Note: the PDK is modified. The flow below ran on IHP SG13G2 with a modified .lib file, in which the cells' delays, pin capacitances and power were randomly rescaled. The results are therefore not those of the original IHP SG13G2. The other PDK files (.lef, .gds, wire RC) are unchanged.

===== src/rtl/onehot_strobe_decoder.sv =====
// Registered select-to-one-hot strobe decoder with pulse (PULSE_LEN cycles) and latch modes.
// Optional ONEHOT_DEC_ERR_EN build adds err / err_count for out-of-range selects.
module onehot_strobe_decoder #(
  parameter int SEL_W     = 4,
  parameter int NUM_OUT   = 16,
  parameter int PULSE_LEN = 1
) (
  input  logic               clk,
  input  logic               rst_n,
  input  logic [SEL_W-1:0]   in_sel,
  input  logic               in_valid,
  input  logic               in_mode,
  output logic               in_ready,
  input  logic               clear,
  output logic [NUM_OUT-1:0] out_onehot,
  output logic               out_valid,
  output logic               busy
`ifdef ONEHOT_DEC_ERR_EN
  ,
  output logic               err,
  output logic [7:0]         err_count
`endif
);

  typedef enum logic [1:0] {IDLE, PULSE, HOLD} state_t;

  localparam logic [7:0] CNT_INIT = 8'(PULSE_LEN - 1);

  state_t             state;
  logic [7:0]         cnt;
  logic               accept;
  logic [NUM_OUT-1:0] dec;

  // An out-of-range select simply matches no output bit, giving an all-zero strobe.
  always_comb begin
    dec = '0;
    for (int k = 0; k < NUM_OUT; k++) begin
      dec[k] = (in_sel == SEL_W'(k));
    end
  end

  assign in_ready = !clear && (state == IDLE || state == HOLD);
  assign accept   = in_valid && in_ready;
  assign busy     = (state != IDLE);

  always_ff @(posedge clk or negedge rst_n) begin
    if (!rst_n) begin
      state      <= IDLE;
      cnt        <= '0;
      out_onehot <= '0;
      out_valid  <= 1'b0;
    end else begin
      out_valid <= 1'b0;
      if (accept) begin
        out_onehot <= dec;
        out_valid  <= 1'b1;
        state      <= in_mode ? HOLD : PULSE;
        cnt        <= CNT_INIT;
      end else begin
        case (state)
          PULSE: begin
            if (cnt == 8'd0) begin
              state      <= IDLE;
              out_onehot <= '0;
            end else begin
              cnt <= cnt - 8'd1;
            end
          end
          HOLD: begin
            if (clear) begin
              state      <= IDLE;
              out_onehot <= '0;
            end
          end
          default: ;
        endcase
      end
    end
  end

`ifdef ONEHOT_DEC_ERR_EN
  logic bad_sel;
  assign bad_sel = ~|dec;

  always_ff @(posedge clk or negedge rst_n) begin
    if (!rst_n) begin
      err       <= 1'b0;
      err_count <= '0;
    end else begin
      err <= accept && bad_sel;
      if (accept && bad_sel && err_count != 8'hFF) begin
        err_count <= err_count + 8'd1;
      end
    end
  end
`endif

endmodule


===== config.mk =====
export PLATFORM = ihp-sg13g2
export DESIGN_NAME = onehot_strobe_decoder
export DESIGN_NICKNAME = d
export VERILOG_FILES = /design/src/rtl/onehot_strobe_decoder.sv
export SDC_FILE = /design/constraint.sdc
export NUM_CORES = 1
export LEC_CHECK = 0
export BUFFER_PORTS_ARGS = -buffer_cell sg13g2_buf_2
export CORE_MARGIN = 25
export CORE_UTILIZATION = 58
export DETAILED_ROUTE_END_ITERATION = 7
export LIB_FILES = /design/modified/sg13g2_stdcell_typ_1p20V_25C.lib
export PLACE_DENSITY = 0.85
export SLEW_MARGIN = 0
export SYNTH_ARGS = -nofsm -noshare
export SYNTH_HDL_FRONTEND = slang
export SYNTH_SLANG_ARGS = --single-unit

===== constraint.sdc =====
create_clock -name clk -period 1.9 [get_ports clk]
set_input_delay 0.38 -clock clk [delete_from_list [all_inputs] [get_ports clk]]
set_output_delay 0.38 -clock clk [all_outputs]
set_load 0.05 [all_outputs]

===== ihp-sg13g2_excerpts/config.mk =====
# From ihp-sg13g2/config.mk (excerpt)
# The design's config.mk overrides what is set with ?=.
export DONT_USE_CELLS += \
sg13g2_lgcp_1 \
sg13g2_sighold \
sg13g2_slgcp_1 \
sg13g2_dfrbp_2
export IO_PLACER_V ?= Metal2
export IO_PLACER_H ?= Metal3
export CORE_MARGIN ?= 17.5
export PLACE_DENSITY ?= 0.65
export MIN_ROUTING_LAYER    ?= Metal2
export MAX_ROUTING_LAYER    ?= Metal5

===== ihp-sg13g2_excerpts/tech.lef =====
# From ihp-sg13g2/lef/sg13g2_tech.lef (excerpt)
LAYER Metal1
  TYPE ROUTING ;
  DIRECTION HORIZONTAL ;
  PITCH 0.42 ;
  WIDTH 0.16 ;
END Metal1
LAYER Metal2
  TYPE ROUTING ;
  DIRECTION VERTICAL ;
  PITCH 0.48 ;
  WIDTH 0.20 ;
END Metal2
LAYER Metal3
  TYPE ROUTING ;
  DIRECTION HORIZONTAL ;
  PITCH 0.42 ;
  WIDTH 0.20 ;
END Metal3
LAYER Metal4
  TYPE ROUTING ;
  DIRECTION VERTICAL ;
  PITCH 0.48 ;
  WIDTH 0.20 ;
END Metal4
LAYER Metal5
  TYPE ROUTING ;
  DIRECTION HORIZONTAL ;
  PITCH 0.42 ;
  WIDTH 0.20 ;
END Metal5
# From ihp-sg13g2/lef/sg13g2_stdcell.lef (excerpt)
SITE CoreSite
  CLASS CORE ;
  SIZE 0.48 BY 3.78 ;
END CoreSite

===== ihp-sg13g2_excerpts/setRC.tcl =====
# From ihp-sg13g2/setRC.tcl (excerpt)
# Resistance in kohm and capacitance in pF, per um of wire. Final timing uses extracted values instead.
set_layer_rc -layer Metal2 -resistance 2.53519E-03 -capacitance 1.69121E-04
set_layer_rc -layer Metal3 -resistance 1.54329E-03 -capacitance 1.82832E-04
set_layer_rc -layer Metal4 -resistance 6.31424E-04 -capacitance 1.66454E-04
set_layer_rc -layer Metal5 -resistance 6.84051E-04 -capacitance 8.57431E-05
set_wire_rc -signal -resistance 2.07259E-03 -capacitance 1.73072E-04
set_wire_rc -clock -resistance 2.48603E-03 -capacitance 1.44812E-04

===== ihp-sg13g2_excerpts/modified/cells.lib =====
/* Modified .lib (not the original IHP SG13G2 values) */
/* Excerpt of the modified library that the flow read. Cells: for some kinds of gate, the type with
   the most instances after synthesis. It also covers part of the worst setup path after layout.
   Delay tables are given for some arcs of that path, cut to the rows and columns near its slews and
   loads. Of an arc's conditions, only those that set its delay on the path are kept. The other
   tables are samples, cut to their first index points. Everything else is left out. */
/* /design/modified/sg13g2_stdcell_typ_1p20V_25C.lib (modified) */
library (sg13g2_stdcell_typ_1p20V_25C) {
  delay_model : table_lookup;
  capacitive_load_unit (1,pf);
  leakage_power_unit : "1pW";
  time_unit : "1ns";
  voltage_unit : "1V";
  nom_voltage : 1.2;
  power_lut_template (POWER_7x7ds1) {
    variable_1 : input_transition_time;
    variable_2 : total_output_net_capacitance;
  }
  lu_table_template (TIMING_DELAY_7x7ds1) {
    variable_1 : input_net_transition;
    variable_2 : total_output_net_capacitance;
  }
  power_lut_template (passive_POWER_7x1ds1) {
    variable_1 : input_transition_time;
  }
  cell (sg13g2_a21o_1) {
    area : 12.7008;
    cell_leakage_power : 147.215;
    pin (X) {
      direction : "output";
      function : "((A1*A2)+B1)";
      max_capacitance : 0.3;
      timing () {
        related_pin : "A1";
        timing_sense : positive_unate;
        timing_type : combinational;
        cell_rise (TIMING_DELAY_7x7ds1) {
          index_1 ("0.0186, 0.0966, 0.174");
          index_2 ("0.001, 0.0234, 0.039");
          values ( \
            "0.0751149, 0.140858, 0.18179", \
            "0.108478, 0.174337, 0.215249", \
            "0.132122, 0.199026, 0.23997" \
          );
        }
      }
      internal_power () {
        related_pin : "B1";
        rise_power (POWER_7x7ds1) {
          index_1 ("0.0186, 0.0966, 0.174");
          index_2 ("0.001, 0.0234");
          values ( \
            "0.00528143, 0.00563309", \
            "0.00498057, 0.00527902", \
            "0.00498656, 0.00518531" \
          );
        }
      }
    }
    pin (A1) {
      direction : "input";
      capacitance : 0.00255453;
    }
    pin (A2) {
      direction : "input";
      capacitance : 0.0026389;
    }
    pin (B1) {
      direction : "input";
      capacitance : 0.00247373;
    }
  }
  cell (sg13g2_and3_1) {
    area : 12.7008;
    cell_leakage_power : 209.727;
    pin (X) {
      direction : "output";
      function : "(A*B*C)";
      max_capacitance : 0.3;
      timing () {
        related_pin : "A";
        timing_sense : positive_unate;
        timing_type : combinational;
        cell_rise (TIMING_DELAY_7x7ds1) {
          index_1 ("0.0186, 0.0966, 0.174");
          index_2 ("0.001, 0.0234, 0.039");
          values ( \
            "0.0997894, 0.183714, 0.232513", \
            "0.135087, 0.219578, 0.268697", \
            "0.160782, 0.246977, 0.29612" \
          );
        }
      }
    }
    pin (A) {
      direction : "input";
      capacitance : 0.00228215;
    }
    pin (B) {
      direction : "input";
      capacitance : 0.00226297;
    }
    pin (C) {
      direction : "input";
      capacitance : 0.00227023;
    }
  }
  cell (sg13g2_buf_1) {
    area : 7.2576;
    pin (X) {
      direction : "output";
      function : "A";
      max_capacitance : 0.3;
      timing () {
        related_pin : "A";
        timing_sense : positive_unate;
        timing_type : combinational;
        cell_rise (TIMING_DELAY_7x7ds1) {
          index_1 ("0.0186, 0.0966, 0.174");
          index_2 ("0.001, 0.0234");
          values ( \
            "0.0710723, 0.1649", \
            "0.118653, 0.213396", \
            "0.148417, 0.244214" \
          );
        }
      }
    }
    pin (A) {
      direction : "input";
      capacitance : 0.00181071;
    }
  }
  cell (sg13g2_buf_4) {
    area : 14.5152;
    cell_leakage_power : 323.86;
    pin (X) {
      direction : "output";
      function : "A";
      max_capacitance : 1.2;
    }
    pin (A) {
      direction : "input";
      capacitance : 0.00296172;
    }
  }
  cell (sg13g2_dfrbpq_1) {
    area : 48.9888;
    cell_leakage_power : 490.095;
    pin (Q) {
      direction : "output";
      function : "IQ";
      max_capacitance : 0.3;
      timing () {
        related_pin : "CLK";
        timing_sense : non_unate;
        timing_type : rising_edge;
        cell_rise (TIMING_DELAY_7x7ds1) {
          index_1 ("0.0966, 0.174, 0.3294");
          index_2 ("0.001, 0.0234, 0.039");
          values ( \
            "0.224904, 0.301254, 0.351635", \
            "0.25468, 0.33089, 0.381258", \
            "0.299283, 0.375468, 0.42595" \
          );
        }
      }
    }
    pin (CLK) {
      direction : "input";
      capacitance : 0.00276968;
      internal_power () {
        rise_power (passive_POWER_7x1ds1) {
          index_1 ("0.0186, 0.0966");
          values ( \
            "0.0104945, 0.0101275" \
          );
        }
      }
    }
    pin (D) {
      direction : "input";
      capacitance : 0.00141962;
    }
    pin (RESET_B) {
      direction : "input";
      capacitance : 0.00508666;
    }
    ff (IQ,IQN) {
      clear : "RESET_B'";
      clocked_on : "CLK";
      next_state : "D";
    }
  }
  cell (sg13g2_inv_1) {
    area : 5.4432;
    cell_leakage_power : 98.915;
    pin (Y) {
      direction : "output";
      function : "!(A)";
      max_capacitance : 0.3;
      timing () {
        related_pin : "A";
        timing_sense : negative_unate;
        timing_type : combinational;
        cell_rise (TIMING_DELAY_7x7ds1) {
          index_1 ("0.0186, 0.0966, 0.174");
          index_2 ("0.001, 0.0234");
          values ( \
            "0.0199478, 0.08235", \
            "0.0386384, 0.123558", \
            "0.0479755, 0.156199" \
          );
        }
      }
    }
    pin (A) {
      direction : "input";
      capacitance : 0.00289612;
    }
  }
  cell (sg13g2_mux2_1) {
    area : 18.144;
    cell_leakage_power : 310.387;
    pin (X) {
      direction : "output";
      function : "(!S*A0)+(S*A1)";
      max_capacitance : 0.3;
      timing () {
        related_pin : "A0";
        timing_sense : positive_unate;
        timing_type : combinational;
        cell_rise (TIMING_DELAY_7x7ds1) {
          index_1 ("0.0186, 0.0966");
          index_2 ("0.001, 0.0234, 0.039");
          values ( \
            "0.0863164, 0.163473, 0.211971", \
            "0.125117, 0.202637, 0.251241" \
          );
        }
      }
    }
    pin (A0) {
      direction : "input";
      capacitance : 0.0020298;
    }
    pin (A1) {
      direction : "input";
      capacitance : 0.00210577;
    }
    pin (S) {
      direction : "input";
      capacitance : 0.00368673;
    }
  }
  cell (sg13g2_nand2b_1) {
    area : 9.072;
    cell_leakage_power : 111.898;
    pin (Y) {
      direction : "output";
      function : "!(!A_N*B)";
      max_capacitance : 0.3;
    }
    pin (A_N) {
      direction : "input";
      capacitance : 0.00230945;
    }
    pin (B) {
      direction : "input";
      capacitance : 0.00311613;
    }
  }
  cell (sg13g2_nand3b_1) {
    area : 12.7008;
    pin (Y) {
      direction : "output";
      function : "!(!A_N*B*C)";
      max_capacitance : 0.3;
      timing () {
        related_pin : "C";
        timing_sense : negative_unate;
        timing_type : combinational;
        cell_fall (TIMING_DELAY_7x7ds1) {
          index_1 ("0.174, 0.3294");
          index_2 ("0.001, 0.0234");
          values ( \
            "0.154934, 0.384603", \
            "0.190383, 0.45277" \
          );
        }
      }
    }
    pin (A_N) {
      direction : "input";
      capacitance : 0.00228924;
    }
    pin (B) {
      direction : "input";
      capacitance : 0.00306228;
    }
    pin (C) {
      direction : "input";
      capacitance : 0.00307954;
    }
  }
  cell (sg13g2_nor2_1) {
    area : 7.2576;
    cell_leakage_power : 68.8265;
    pin (Y) {
      direction : "output";
      function : "!(A+B)";
      max_capacitance : 0.3;
      internal_power () {
        related_pin : "B";
        rise_power (POWER_7x7ds1) {
          index_1 ("0.0186, 0.0966");
          index_2 ("0.001, 0.0234, 0.039");
          values ( \
            "0.00210409, 0.00249764, 0.0025", \
            "0.00202551, 0.00225905, 0.0022925" \
          );
        }
      }
    }
    pin (A) {
      direction : "input";
      capacitance : 0.00264539;
    }
    pin (B) {
      direction : "input";
      capacitance : 0.00253958;
    }
  }
  cell (sg13g2_nor4_1) {
    area : 10.8864;
    pin (Y) {
      direction : "output";
      function : "!(A+B+C+D)";
      max_capacitance : 0.3;
      timing () {
        related_pin : "D";
        timing_sense : negative_unate;
        timing_type : combinational;
        cell_rise (TIMING_DELAY_7x7ds1) {
          index_1 ("0.174, 0.3294");
          index_2 ("0.001, 0.0234");
          values ( \
            "0.131948, 0.452251", \
            "0.163563, 0.518574" \
          );
        }
      }
    }
    pin (A) {
      direction : "input";
      capacitance : 0.00259847;
    }
    pin (B) {
      direction : "input";
      capacitance : 0.00261261;
    }
    pin (C) {
      direction : "input";
      capacitance : 0.00258593;
    }
    pin (D) {
      direction : "input";
      capacitance : 0.00246435;
    }
  }
  cell (sg13g2_o21ai_1) {
    area : 9.072;
    cell_leakage_power : 173.497;
    pin (Y) {
      direction : "output";
      function : "!((A1+A2)*B1)";
      max_capacitance : 0.3;
      timing () {
        related_pin : "B1";
        timing_sense : negative_unate;
        timing_type : combinational;
        when : "(!A1 * A2)";
        cell_rise (TIMING_DELAY_7x7ds1) {
          index_1 ("0.0186, 0.0966, 0.174, 0.3294");
          index_2 ("0.001, 0.0234");
          values ( \
            "0.0280461, 0.111133", \
            "0.0534914, 0.157564", \
            "0.0668882, 0.196292", \
            "0.0858751, 0.258486" \
          );
        }
      }
    }
    pin (A1) {
      direction : "input";
      capacitance : 0.00310183;
    }
    pin (A2) {
      direction : "input";
      capacitance : 0.00307335;
    }
    pin (B1) {
      direction : "input";
      capacitance : 0.00295286;
    }
  }
  cell (sg13g2_or2_1) {
    area : 9.072;
    cell_leakage_power : 108.001;
    pin (X) {
      direction : "output";
      function : "(A+B)";
      max_capacitance : 0.3;
      timing () {
        related_pin : "A";
        timing_sense : positive_unate;
        timing_type : combinational;
        cell_rise (TIMING_DELAY_7x7ds1) {
          index_1 ("0.0186, 0.0966, 0.174");
          index_2 ("0.001, 0.0234, 0.039");
          values ( \
            "0.0862411, 0.187182, 0.253634", \
            "0.143102, 0.244843, 0.311376", \
            "0.17977, 0.282842, 0.349313" \
          );
        }
      }
    }
    pin (A) {
      direction : "input";
      capacitance : 0.00180219;
    }
    pin (B) {
      direction : "input";
      capacitance : 0.0016769;
    }
  }
}

Results with the modified .lib:
Cells and area after synthesis, for the excerpt's cell types
- instances and area (cell type ; number ; total area (um2)):
    dfrbpq_1 ; 27 ; 1322.7
    nor2_1 ; 17 ; 123.4
    a21o_1 ; 16 ; 203.2
    nor4_1 ; 8 ; 87.1
    nand2b_1 ; 8 ; 72.6
    inv_1 ; 6 ; 32.7
    o21ai_1 ; 5 ; 45.4
    or2_1 ; 3 ; 27.2
    mux2_1 ; 2 ; 36.3
    buf_4 ; 2 ; 29.0
    nand3b_1 ; 2 ; 25.4
    and3_1 ; 1 ; 12.7
    types not in the excerpt (15) ; 26 ; 286.6
    total ; 123 ; 2304.3

Cell delays on the worst setup path of the routed design
Loads are pin plus wire capacitance. Wire resistance can move a delay away from a plain table lookup.
- path type: register to register
- launch clock arrival: 0.2969 ns
- arc by arc (cell type ; pins ; edges ; wire delay to the input (ns) ; input slew (ns) ; load (pF) ; cell delay (ns)):
    dfrbpq_1 ; CLK to Q ; rise to rise ; 0.0000 ; 0.1160 ; 0.0243 ; 0.3114
    buf_1 ; A to X ; rise to rise ; 0.0003 ; 0.1213 ; 0.0227 ; 0.2202
    nand2b_2 ; B to Y ; rise to fall ; 0.0002 ; 0.1429 ; 0.0317 ; 0.2228
    nor4_1 ; D to Y ; fall to rise ; 0.0004 ; 0.1894 ; 0.0094 ; 0.2572
    nand3b_1 ; C to Y ; rise to fall ; 0.0000 ; 0.2683 ; 0.0048 ; 0.2192
    o21ai_1 ; B1 to Y ; fall to rise ; 0.0000 ; 0.1300 ; 0.0039 ; 0.0740
- data arrival time: 1.6026 ns
- data required time: 2.0572 ns
- setup slack: 0.4546 ns

Results with the modified .lib:
==> flow_summary_export.csv <==
group,metric,value,unit
detailed_routing,wl_metal2,2.26,mm
placement,dp_slack,0.440,ns
clock_network,cts_buffers,5,
hold_path,whs_path_depth,2,
die,die_height,113,µm
placement,portBuffers,27,
timing,tightest_slew,0.327,ns
timing,drv_fanout,0,
synthesis,synthCells,123,
detailed_routing,drt-initial-drc-count,55,
pwr,p_per_area,350,nW/µm²
synthesis,synth_area,2300,µm²
pwr,leakage,105,nW
clock_network,cts_setup_buffers,0,
synthesis,yosys_warnings,1,
timing,fmax,692,MHz
hold_path,hold_start,"in_mode",
detailed_routing,drtPass1Iterations,4,
clock_network,cts_tree,"done",
clock_network,cts.hold.buffers_added,0,
die,die_x,113,µm
timing,finClkSkew,0.0196,ns
placement,hpwlAfterDp,3.32,mm
worst_setup_path,cp_top_family,"simple AND/OR/NAND/NOR gates",
final_layout,antenna_cells,0,
die,start_util,61.1,%
detailed_routing,wl_metal4,94,µm
synthesis,ys_types,27,
detailed_routing,drt-total-wl,4.18,mm
final_layout,area_growth,13.1,%
hold_path,worstHoldPathType,"primary input to register",
worst_setup_path,cp.buffers_inverters,1,
synthesis,synth.most_common_cell,"dfrbpq_1",
synthesis,synth_area_leaders,"dfrbpq_1 57%, a21o_1 8.8%, nor2_1 5.4%, nor4_1 3.8%, nand2b_1 3.1%",
clock_network,htree_num_levels,2,
timing,setup_tns,0,ns
worst_setup_path,worstRegToRegCells,5,
synthesis,ys.flop_type,"dfrbpq_1",
global_routing,grt_util_all_layers,4.84,%
worst_setup_path,regToRegSetupSlack,0.45,ns
detailed_routing,wl_metal3,1.82,mm
worst_setup_path,cp.arrival,1.60,ns
final_layout,fin_nets,171,
global_routing,antenna_found_initial,0,
die,rows,16,
detailed_routing,routedWlPerCell,26.0,µm
synthesis,synth_area_leader_cell,"dfrbpq_1",
global_routing,grt_pass1_wl,6.75,mm
timing,final_hold_viol_count,0,
detailed_routing,drc,0,
clock_network,ctsResizeCount,0,
timing,finalSetupViolations,0,
detailed_routing,vias,1012,
final_layout,drive_above_1_share,23.6,%
detailed_routing,viasPerCell,6.29,
clock_network,cts-root-buf,"buf_2",
timing,period_minus_slack,1.45,ns
synthesis,syn-num-nets,132,
worst_setup_path,worst-setup-path-type,"register to register",
worst_setup_path,critical_path_peak_fanout,7,
worst_setup_path,start_kind,"register",
clock_network,cts_sinks,27,
die,io_pins,28,
final_layout,fillCellCount,177,
timing,drv_slew,0,
worst_setup_path,r2r_start,"state[0]",
die,coreArea,3770,µm²
synthesis,seq_area_frac_synth,57.4,%
global_routing,first_global_vias,1085,
placement,place_congestion,0.510,
timing,fin_ws,0.455,ns
synthesis,netlist_top_cells_count,"27 x dfrbpq_1, 17 x nor2_1, 16 x a21o_1, 8 x nand2b_1, 8 x nor4_1",
clock_network,clk_latency,0.30,ns
synthesis,synth_top_area_share,57.4,%
global_routing,grt_start_max_net_pins,9,
placement,dp.cells,155,
detailed_routing,ant_nets,0,
synthesis,avgSynthCellArea,18.7,µm²
synthesis,ys_seq_elements,27,
outcome,status,"complete, no violations",
worst_setup_path,timing.rr.end,"cnt[5]",
worst_setup_path,end_kind,"register",
timing,finalCritPeriodShare,76.1,%
worst_setup_path,cpMaxStageDelayCell,"dfrbpq_1",
pwr,p_total,0.000912,W
flow_run,cap_violations,0,
die,dieArea,12800,µm²
hold_path,whs_endpoint,"state[0]",
timing,maxSlewHeadroom,86.9,%
die,taps,0,
worst_setup_path,cpPeakStageDelay,0.31,ns
clock_network,clockBufferDepth,2,
timing,rsz0062_at_grt,"no",
worst_setup_path,required,2.06,ns
clock_network,cts.clk_slew.worst_paths,0.12,ns
global_routing,overflow,0,
final_layout,finalNonFillerCells,161,
pwr,ir_drop,2.20,mV
worst_setup_path,crit_chain,"buf_1 -> nand2b_2 -> nor4_1 -> nand3b_1 -> o21ai_1",
[worst max-delay path by stage]
stage,from,to,slack (ns),cells after the start
6_report,state[0],cnt[5],0.45,5
5_1_grt,state[0],cnt[4],0.28,5
4_1_cts,state[0],cnt[6],0.47,5
3_5_place_dp,in_valid,cnt[2],0.44,7
3_3_place_gp,in_valid,out_onehot[0],0.49,6
2_1_floorplan,cnt[0],out_onehot[0],0.71,6
[cell type report]
type | count | area, µm² | area share [%]
inverters | 6 | 32.7 | 1.25
multi-input cells | 87 | 896 | 34.4
clock buffers | 5 | 45.4 | 1.74
repair buffers | 35 | 303 | 11.6
flip-flops and latches | 27 | 1320 | 50.8
clock inverters | 1 | 5.44 | 0.209
[cells by family (layout without fill, tap and decap cells)]
kind of cell	Yosys count	in the layout	synth area share, %
buf+inv	9	47	3.70
simple gates	57	57	23.5
compound gates	28	28	13.9
mux	2	2	1.57
flops	27	27	57.4
[flip-flops by register name, indices dropped and copies added (netlist names)]
| signal | count |
|---|---|
| out_valid | 1 |
| out_onehot | 16 |
| state | 2 |
| cnt | 8 |
[metrics by stage]
step / hold WS, ns / instance area (µm²) / util, %
3_5_place_dp: 0.325 / 2550 / 67.7
2_1_floorplan: 0.317 / 2300 / -
4_1_cts: 0.242 / 2610 / 69.0
3_3_place_gp: 0.322 / 2550 / 67.7
5_1_grt: 0.217 / 2610 / 69.0
6_report: 0.260 / 2610 / 69.0
[per-layer routing]
metal / GRT usage (%) / vias to the layer above / share of wire, %
Metal5: 0 / - / 0.096
Metal4: 0 / 2 / 2.2
Metal3: 7.59 / 21 / 44
Metal2: 12.3 / 459 / 54
Metal1: - / 530 / -
[worst register-to-register path, delay by kind of cell, from the launching register on]
family	cells	stage delay [ns]
DFF	1	0.31
AOI/OAI and AO/OA	1	0.07
and+or+nand+nor	3	0.70
buffers and inverters	1	0.22
[placed cells by master (no fill, tap or decap)]
| master | netlist | layout |
|---|---|---|
| or3_1 | 1 | 1 |
| a21o_1 | 16 | 16 |
| or3_2 | 1 | 1 |
| a22oi_1 | 1 | 1 |
| nand4_1 | 2 | 2 |
| buf_2 | 0 | 32 |
| and3_1 | 1 | 1 |
| mux2_1 | 2 | 2 |
| nor2b_2 | 1 | 1 |
| buf_1 | 0 | 8 |
| nand3b_1 | 2 | 2 |
| nor4_1 | 8 | 8 |
| nor2_1 | 17 | 17 |
| nand2b_2 | 1 | 1 |
| nor4_2 | 1 | 1 |
| nand2_1 | 7 | 7 |
| dfrbpq_1 | 27 | 27 |
| nand2b_1 | 8 | 8 |
| or4_1 | 1 | 1 |
| a21oi_1 | 5 | 5 |
| nand3_1 | 1 | 1 |
| or2_1 | 3 | 3 |
| a21oi_2 | 1 | 1 |
| nor3_1 | 1 | 1 |
| o21ai_1 | 5 | 5 |
| inv_1 | 6 | 7 |
| nand2_2 | 1 | 1 |
[power breakdown]
group | switching [W] | total [W] | internal (W)
combinational | 0.0000245 | 0.0000382 | 0.0000137
clock | 0.000107 | 0.000163 | 0.0000566
sequential | 0.00000285 | 0.000710 | 0.000707
(Power assumes the default switching activity.)
